===== src/rtl/alu_sched_pkg.sv =====
// Shared types for the ALU scheduler: FSM states, opcode encodings and width helpers.
package alu_sched_pkg;

  typedef enum logic [1:0] {
    IDLE  = 2'd0,
    ISSUE = 2'd1,
    WAIT  = 2'd2,
    RESP  = 2'd3
  } state_t;

  localparam logic [1:0] OP_ADD = 2'd0;
  localparam logic [1:0] OP_SUB = 2'd1;
  localparam logic [1:0] OP_MUL = 2'd2;
  localparam logic [1:0] OP_DIV = 2'd3;

  // Result is twice the operand width so MUL never overflows.
  function automatic int res_width(input int dw);
    return 2 * dw;
  endfunction

endpackage


===== src/rtl/alu_sched_if.sv =====
// Requester, execution-unit and response signals of the scheduler; master is the scheduler side.
interface alu_sched_if #(
  parameter int N_REQ = 4,
  parameter int DW    = 8
);
  import alu_sched_pkg::*;

  localparam int IW = $clog2(N_REQ);
  localparam int RW = res_width(DW);

  logic [N_REQ-1:0]    req_valid;
  logic [N_REQ-1:0]    req_ready;
  logic [N_REQ*DW-1:0] req_a;
  logic [N_REQ*DW-1:0] req_b;
  logic [N_REQ*2-1:0]  req_op;

  logic          unit_start;
  logic [DW-1:0] unit_a;
  logic [DW-1:0] unit_b;
  logic [1:0]    unit_op;
  logic          unit_rst;
  logic          unit_done;
  logic [RW-1:0] unit_result;

  logic          rsp_valid;
  logic [IW-1:0] rsp_id;
  logic [RW-1:0] rsp_data;
  logic          rsp_err;
  logic          busy;

  modport master (
    input  req_valid, req_a, req_b, req_op, unit_done, unit_result,
    output req_ready, unit_start, unit_a, unit_b, unit_op, unit_rst,
           rsp_valid, rsp_id, rsp_data, rsp_err, busy
  );

  modport slave (
    output req_valid, req_a, req_b, req_op, unit_done, unit_result,
    input  req_ready, unit_start, unit_a, unit_b, unit_op, unit_rst,
           rsp_valid, rsp_id, rsp_data, rsp_err, busy
  );

endinterface


===== src/rtl/alu_sched_rr_arbiter.sv =====
// Combinational round-robin pick: first asserted request at or after ptr, wrapping modulo N_REQ.
// Zero latency; grant is all-zero and grant_vld low when nothing is requested.
module rr_arbiter #(
  parameter int N_REQ = 4
) (
  input  logic [N_REQ-1:0]         req,
  input  logic [$clog2(N_REQ)-1:0] ptr,
  output logic [N_REQ-1:0]         grant,
  output logic [$clog2(N_REQ)-1:0] grant_idx,
  output logic                     grant_vld
);
  localparam int IW  = $clog2(N_REQ);
  localparam int IW1 = IW + 1;

  logic [IW1-1:0] idx;

  always_comb begin
    grant     = '0;
    grant_idx = '0;
    grant_vld = 1'b0;
    idx       = '0;
    for (int j = 0; j < N_REQ; j++) begin
      // ptr < N_REQ, so one conditional subtract is enough to wrap.
      idx = {1'b0, ptr} + IW1'(j);
      if (idx >= IW1'(N_REQ)) idx = idx - IW1'(N_REQ);
      if (!grant_vld && req[idx[IW-1:0]]) begin
        grant_vld = 1'b1;
        grant_idx = idx[IW-1:0];
      end
    end
    if (grant_vld) grant[grant_idx] = 1'b1;
  end

endmodule


===== src/rtl/alu_sched.sv =====
// Shares one multi-cycle ALU among N_REQ requesters round-robin, one operation in flight, with a done watchdog.
// Response one cycle after unit_done (or TIMEOUT+2 cycles after accept); req_ready only in IDLE, held requests wait.
module alu_sched
  import alu_sched_pkg::*;
#(
  parameter int N_REQ   = 4,
  parameter int DW      = 8,
  parameter int TIMEOUT = 64
) (
  input  logic        clk,
  input  logic        reset,
  alu_sched_if.master bus
);
  localparam int IW = $clog2(N_REQ);
  localparam int WW = $clog2(TIMEOUT);
  localparam int RW = res_width(DW);

  state_t state, state_nxt;

  logic [IW-1:0]    rr_ptr;
  logic [IW-1:0]    grant_idx;
  logic [IW-1:0]    id_q;
  logic [N_REQ-1:0] grant;
  logic             grant_vld;
  logic             accept;
  logic             wd_expired;
  logic [WW-1:0]    wd_cnt;
  logic [DW-1:0]    a_q;
  logic [DW-1:0]    b_q;
  logic [1:0]       op_q;
  logic [RW-1:0]    data_q;
  logic             err_q;

  logic [DW-1:0] a_arr  [N_REQ];
  logic [DW-1:0] b_arr  [N_REQ];
  logic [1:0]    op_arr [N_REQ];

  for (genvar g = 0; g < N_REQ; g++) begin : g_unpack
    assign a_arr[g]  = bus.req_a[g*DW +: DW];
    assign b_arr[g]  = bus.req_b[g*DW +: DW];
    assign op_arr[g] = bus.req_op[g*2 +: 2];
  end

  rr_arbiter #(.N_REQ(N_REQ)) u_arb (
    .req       (bus.req_valid),
    .ptr       (rr_ptr),
    .grant     (grant),
    .grant_idx (grant_idx),
    .grant_vld (grant_vld)
  );

  assign accept     = (state == IDLE) && grant_vld;
  assign wd_expired = (wd_cnt == WW'(TIMEOUT - 1));

  always_ff @(posedge clk or posedge reset) begin
    if (reset) state <= IDLE;
    else       state <= state_nxt;
  end

  always_comb begin
    state_nxt      = state;
    bus.req_ready  = '0;
    bus.unit_start = 1'b0;
    bus.unit_rst   = 1'b0;
    bus.unit_a     = a_q;
    bus.unit_b     = b_q;
    bus.unit_op    = op_q;
    bus.rsp_valid  = 1'b0;
    bus.rsp_id     = '0;
    bus.rsp_data   = '0;
    bus.rsp_err    = 1'b0;
    bus.busy       = (state != IDLE);
    case (state)
      IDLE: begin
        // Reset is async, so ready must also be masked while it is held.
        bus.req_ready = reset ? '0 : grant;
        if (accept) state_nxt = ISSUE;
      end
      ISSUE: begin
        bus.unit_start = 1'b1;
        state_nxt      = WAIT;
      end
      WAIT: begin
        if (bus.unit_done || wd_expired) state_nxt = RESP;
      end
      RESP: begin
        bus.rsp_valid = 1'b1;
        bus.rsp_id    = id_q;
        bus.rsp_data  = data_q;
        bus.rsp_err   = err_q;
        bus.unit_rst  = err_q;
        state_nxt     = IDLE;
      end
      default: state_nxt = IDLE;
    endcase
  end

  always_ff @(posedge clk or posedge reset) begin
    if (reset) begin
      rr_ptr <= '0;
      id_q   <= '0;
      a_q    <= '0;
      b_q    <= '0;
      op_q   <= '0;
      wd_cnt <= '0;
      data_q <= '0;
      err_q  <= 1'b0;
    end else begin
      case (state)
        IDLE: begin
          if (accept) begin
            a_q    <= a_arr[grant_idx];
            b_q    <= b_arr[grant_idx];
            op_q   <= op_arr[grant_idx];
            id_q   <= grant_idx;
            rr_ptr <= (grant_idx == IW'(N_REQ - 1)) ? '0 : grant_idx + 1'b1;
          end
        end
        ISSUE: wd_cnt <= '0;
        WAIT: begin
          // A done arriving on the expiry cycle still counts as success.
          if (bus.unit_done) begin
            data_q <= bus.unit_result;
            err_q  <= 1'b0;
          end else if (wd_expired) begin
            data_q <= '0;
            err_q  <= 1'b1;
          end else begin
            wd_cnt <= wd_cnt + 1'b1;
          end
        end
        default: ;
      endcase
    end
  end

endmodule


===== src/flat_wrapper.sv =====
// flat-port wrapper written by rule: the top's interface ports become plain ports
module alu_sched_flat import alu_sched_pkg::*;
#(
  parameter int N_REQ   = 4,
  parameter int DW      = 8,
  parameter int TIMEOUT = 64
)
  (clk, reset, bus_req_valid, bus_req_a, bus_req_b, bus_req_op, bus_unit_done, bus_unit_result, bus_req_ready, bus_unit_start, bus_unit_a, bus_unit_b, bus_unit_op, bus_unit_rst, bus_rsp_valid, bus_rsp_id, bus_rsp_data, bus_rsp_err, bus_busy);
  alu_sched_if #(.N_REQ(N_REQ), .DW(DW)) bus_i ();
  input  logic clk;
  input  logic reset;
  input wire logic [$bits(bus_i.req_valid)-1:0] bus_req_valid;
  input wire logic [$bits(bus_i.req_a)-1:0] bus_req_a;
  input wire logic [$bits(bus_i.req_b)-1:0] bus_req_b;
  input wire logic [$bits(bus_i.req_op)-1:0] bus_req_op;
  input wire logic [$bits(bus_i.unit_done)-1:0] bus_unit_done;
  input wire logic [$bits(bus_i.unit_result)-1:0] bus_unit_result;
  output wire logic [$bits(bus_i.req_ready)-1:0] bus_req_ready;
  output wire logic [$bits(bus_i.unit_start)-1:0] bus_unit_start;
  output wire logic [$bits(bus_i.unit_a)-1:0] bus_unit_a;
  output wire logic [$bits(bus_i.unit_b)-1:0] bus_unit_b;
  output wire logic [$bits(bus_i.unit_op)-1:0] bus_unit_op;
  output wire logic [$bits(bus_i.unit_rst)-1:0] bus_unit_rst;
  output wire logic [$bits(bus_i.rsp_valid)-1:0] bus_rsp_valid;
  output wire logic [$bits(bus_i.rsp_id)-1:0] bus_rsp_id;
  output wire logic [$bits(bus_i.rsp_data)-1:0] bus_rsp_data;
  output wire logic [$bits(bus_i.rsp_err)-1:0] bus_rsp_err;
  output wire logic [$bits(bus_i.busy)-1:0] bus_busy;
  assign bus_i.req_valid = bus_req_valid;
  assign bus_i.req_a = bus_req_a;
  assign bus_i.req_b = bus_req_b;
  assign bus_i.req_op = bus_req_op;
  assign bus_i.unit_done = bus_unit_done;
  assign bus_i.unit_result = bus_unit_result;
  assign bus_req_ready = bus_i.req_ready;
  assign bus_unit_start = bus_i.unit_start;
  assign bus_unit_a = bus_i.unit_a;
  assign bus_unit_b = bus_i.unit_b;
  assign bus_unit_op = bus_i.unit_op;
  assign bus_unit_rst = bus_i.unit_rst;
  assign bus_rsp_valid = bus_i.rsp_valid;
  assign bus_rsp_id = bus_i.rsp_id;
  assign bus_rsp_data = bus_i.rsp_data;
  assign bus_rsp_err = bus_i.rsp_err;
  assign bus_busy = bus_i.busy;
  alu_sched #(.N_REQ(N_REQ), .DW(DW), .TIMEOUT(TIMEOUT)) u_core (.clk(clk), .reset(reset), .bus(bus_i));
endmodule

===== config.mk =====
export PLATFORM = asap7
export DESIGN_NAME = alu_sched_flat
export DESIGN_NICKNAME = d
export VERILOG_FILES = /design/src/rtl/alu_sched_pkg.sv /design/src/rtl/alu_sched_if.sv /design/src/rtl/alu_sched_rr_arbiter.sv /design/src/rtl/alu_sched.sv /design/src/flat_wrapper.sv
export SDC_FILE = /design/constraint.sdc
export NUM_CORES = 1
export LEC_CHECK = 0
export BUFFER_PORTS_ARGS = -buffer_cell BUFx2_ASAP7_75t_R
export CAP_MARGIN = 5
export CELL_PAD_IN_SITES_DETAIL_PLACEMENT = 1
export CELL_PAD_IN_SITES_GLOBAL_PLACEMENT = 1
export CORE_MARGIN = 1
export CORE_UTILIZATION = 37
export CORNER = BC
export CTS_CLUSTER_SIZE = 20
export DETAILED_ROUTE_END_ITERATION = 12
export PLACE_DENSITY = 0.77
export RECOVER_POWER = 100
export SYNTH_ARGS = -nofsm -noshare
export SYNTH_HDL_FRONTEND = slang
export SYNTH_HIERARCHICAL = 1
export SYNTH_MINIMUM_KEEP_SIZE = 0
export SYNTH_SLANG_ARGS = --single-unit

===== constraint.sdc =====
# times in ps, capacitances in fF
create_clock -name clk -period 240 [get_ports clk]
set_input_delay 12 -clock clk [delete_from_list [all_inputs] [get_ports clk]]
set_output_delay 12 -clock clk [all_outputs]
set_load 2 [all_outputs]

==> results by group <==
Power and ir drop
  • P_leak: approximately 0.037 uW
  • Overall power: between 2000 and 2500 uW
  • Maximum VDD drop: a little under 6 mV
  • Pwr Density: about 30000 nW/um^2

Drt
  • DR DRC count: 0
  • Detailed Route Iter0 Violations: 99
  • DR pass1 iterations: 4
  • ANT nets after route: 0
  • Drt wl/cell: 2.07 um
  • Final WL: roughly 1500 um
  • DR vias: about 4700
  • Post-DR vias/cell: between 6 and 7

Global routing
  • Gr ovfl total: 0
  • Vias in the first global route: 4753
  • Gr usage total: under 10%
  • First-pass GRT wire length: between 2000 and 2500 um
  • Largest net degree at the start of global routing: 42

Floorplan
  • Die Area: between 200 and 250 sq um
  • Die X: ~14 um
  • Floorplan core area: between 150 and 200 sq um
  • Num ports: 140
  • Starting density of the core: between 30% and 40%
  • Num rows: between 40 and 50
  • Die Height: 14.4 um

Setup path
  • Worst r2r src: u_core/rr_ptr[0]
  • CP endpoint kind: flip-flop
  • Worst Setup Path Type: flip-flop to flip-flop
  • R2R depth: 9
  • Arr. time, crit path: between 200 and 300 ps
  • Worst reg2reg endpoint: u_core/bus.unit_a[6]
  • Slowest Stage Delay on Critical Path: ~45 ps
  • Crit path required time: between 200 and 300 ps
  • CP max stage cell: DFFASRHQNx1
  • R2r setup slk: ~5.6 ps
  • Startpoint Class: flip-flop
  • Worst path cell trace: INVx2 -> NOR2x1 -> AO21x1 -> AO32x1 -> AOI21x1 -> BUFx6f -> AND2x2 -> AO211x2 -> AO31x2
  • Max FO, Critical Path: 38

CTS
  • H-tree Lvls: 2
  • CTS tree: done
  • Clock root buffer: BUFx4
  • CTS clk-pin slew, worst paths: 20 ps
  • Clk Latency, worst-skew pair: 44 ps
  • Sink Count: 47
  • Num CTS Buffers: 5
  • CTS max path bufs: 2

STA
  • TNS Setup: 0 ps
  • Setup Skew: between 2 and 3 ps
  • Worst-Margin Slew: 132 ps
  • Tmin final: roughly 230 ps
  • Final Hold Vio Count: 0
  • RSZ-0062 raised after global routing: false
  • Slew Viols, Final: 0
  • Setup violators final: 0
  • Slew HR: between 50% and 60%
  • Fmax achieved: ~4300 MHz
  • Fin crit share: between 90% and 100%

Synthesis
  • Synthesized area: ~57 sq um
  • Synthesized instance count: between 400 and 500
  • Seq/Total Area, Yosys: between 30% and 40%
  • Asr flop ratio synth: 100%
  • Flops & latches, synth: 47
  • Synth cell types: 32
  • Ys Warns: 34
  • Mean Syn Cell Area: ~0.14 sq um
  • Top_reg_cell synth: DFFASRHQNx1

Cells and area
  • Nets@finish: ~730
  • Diode count: 0
  • Synthesis-to-layout area growth: 31.7%
  • Final core occ: around half
  • Share of layout cells above drive strength 1: roughly three fifths
  • Fillers: 1090

Place
  • I/O Buffers: 139
  • Gpl congestion: roughly 0.56
  • Hpwl dp: 1050 um

Run
  • Max Cap Violations: 0

Run status
  • Status: finished clean

Hold path
  • Hold WC Path Type: primary input to async pin
## state kept, by name, indices dropped and copies added, names as in the netlist
name	flops
u_core/state	2
u_core/bus.unit_b	8
u_core/bus.unit_a	8
u_core/id_q	2
u_core/rr_ptr	2
u_core/wd_cnt	6
u_core/data_q	16
u_core/bus.unit_op	2
u_core/err_q	1
## routing by layer
metal | up-vias | routed length (um) | global-route usage, %
M7 | - | 0 | 0
M3 | 271 | 722 | 17.7
M4 | 50 | 177 | 4.55
M6 | 0 | 0 | 0
M5 | 0 | 41 | 1.96
M1 | 1824 | - | -
M2 | 2536 | 565 | 18.5
## power breakdown
| group | total, uW | switching, uW | internal (uW) |
|---|---|---|---|
| combinational | 1550 | 768 | 778 |
| sequential | 554 | 79.6 | 474 |
| clock | 189 | 105 | 84.1 |
## synthesized netlist by cell type (4+ instances only)
cell | n | area share (%)
AND2x2 | 62 | 9.5
INVx1 | 50 | 3.8
DFFASRHQNx1 | 47 | 31
AO211x2 | 36 | 15
BUFx2 | 32 | 4.1
NOR2x1 | 28 | 4.3
OA21x2 | 24 | 4.3
OA211x2 | 20 | 4.1
AO31x2 | 18 | 7.3
AND4x1 | 16 | 2.8
OR3x1 | 15 | 2.3
AO21x1 | 10 | 1.5
NAND2x1 | 9 | 1.4
OAI21x1 | 8 | 1.6
OR2x2 | 6 | 0.92
BUFx6f | 5 | 1.3
OR4x1 | 4 | 0.71
## metrics by stage
step	hold WS (ps)	setup WS, ps	instances	area [sq um]
4_1_cts	0.492	7.64	727	75.5
2_1_floorplan	26.8	5.26	458	59.4
3_3_place_gp	23.8	17.5	664	70.6
6_report	0.167	5.61	728	75.5
3_5_place_dp	23.6	10.5	664	70.6
5_1_grt	0.0470	0.758	728	75.5
## worst max-delay path: cells and delay by family (launching register included)
family | cells | cell delay [ps]
AO/OA/AOI/OAI | 5 | 91
flip-flops | 1 | 45
AND/OR/NAND/NOR | 2 | 34
buffers and inverters | 2 | 37
## area by class of cell
cell class | count | area (sq um) | area share (%)
tie cells | 47 | 2.06 | 2.72
well taps | 90 | 2.62 | 3.47
inverters | 52 | 2.36 | 3.13
clock inverters | 2 | 0.175 | 0.232
repair buffers | 209 | 15.7 | 20.8
clock buffers | 6 | 0.744 | 0.985
flip-flops and latches | 47 | 17.8 | 23.6
multi-input cells | 275 | 34.1 | 45.1
## cell families after synthesis
family / count (synthesis) / share of synthesized area (%)
compound gates: 125 / 35.5
xor+xnor: 1 / 0.280
buf+inv: 89 / 9.44
flops: 47 / 31.1
other cells: 1 / 0.0763
simple gates: 149 / 23.7
## cell usage in the layout, fill, tap and decap left out, types with 18 or more instances in the layout
cell type	instances
AND2x2	62
OA21x2	24
BUFx2	195
AO31x2	18
INVx1	49
AO211x2	36
OA211x2	20
TIEHIx1	47
DFFASRHQNx1	47
NOR2x1	28
## timing repair
action                                  4_1_cts  5_1_grt
hold buffers                                 55        0
resized for setup                             1        0
endpoints found under the setup margin        2        2
setup buffers                                 0        1
endpoints found under the hold margin        41        0
## how the worst max path moves through the flow
| stage | cells past startpoint | start | end |
|---|---|---|---|
| finish | 9 | u_core/rr_ptr[0] | u_core/bus.unit_a[6] |
| global route | 9 | u_core/rr_ptr[0] | u_core/bus.unit_a[5] |
| CTS | 9 | u_core/rr_ptr[0] | u_core/bus.unit_b[0] |
| global placement | 10 | u_core/rr_ptr[1] | u_core/bus.unit_b[0] |
| floorplan | 11 | u_core/rr_ptr[1] | u_core/bus.unit_a[3] |
| detailed placement | 9 | u_core/rr_ptr[0] | u_core/bus.unit_b[0] |
(Power assumes the default switching activity.)
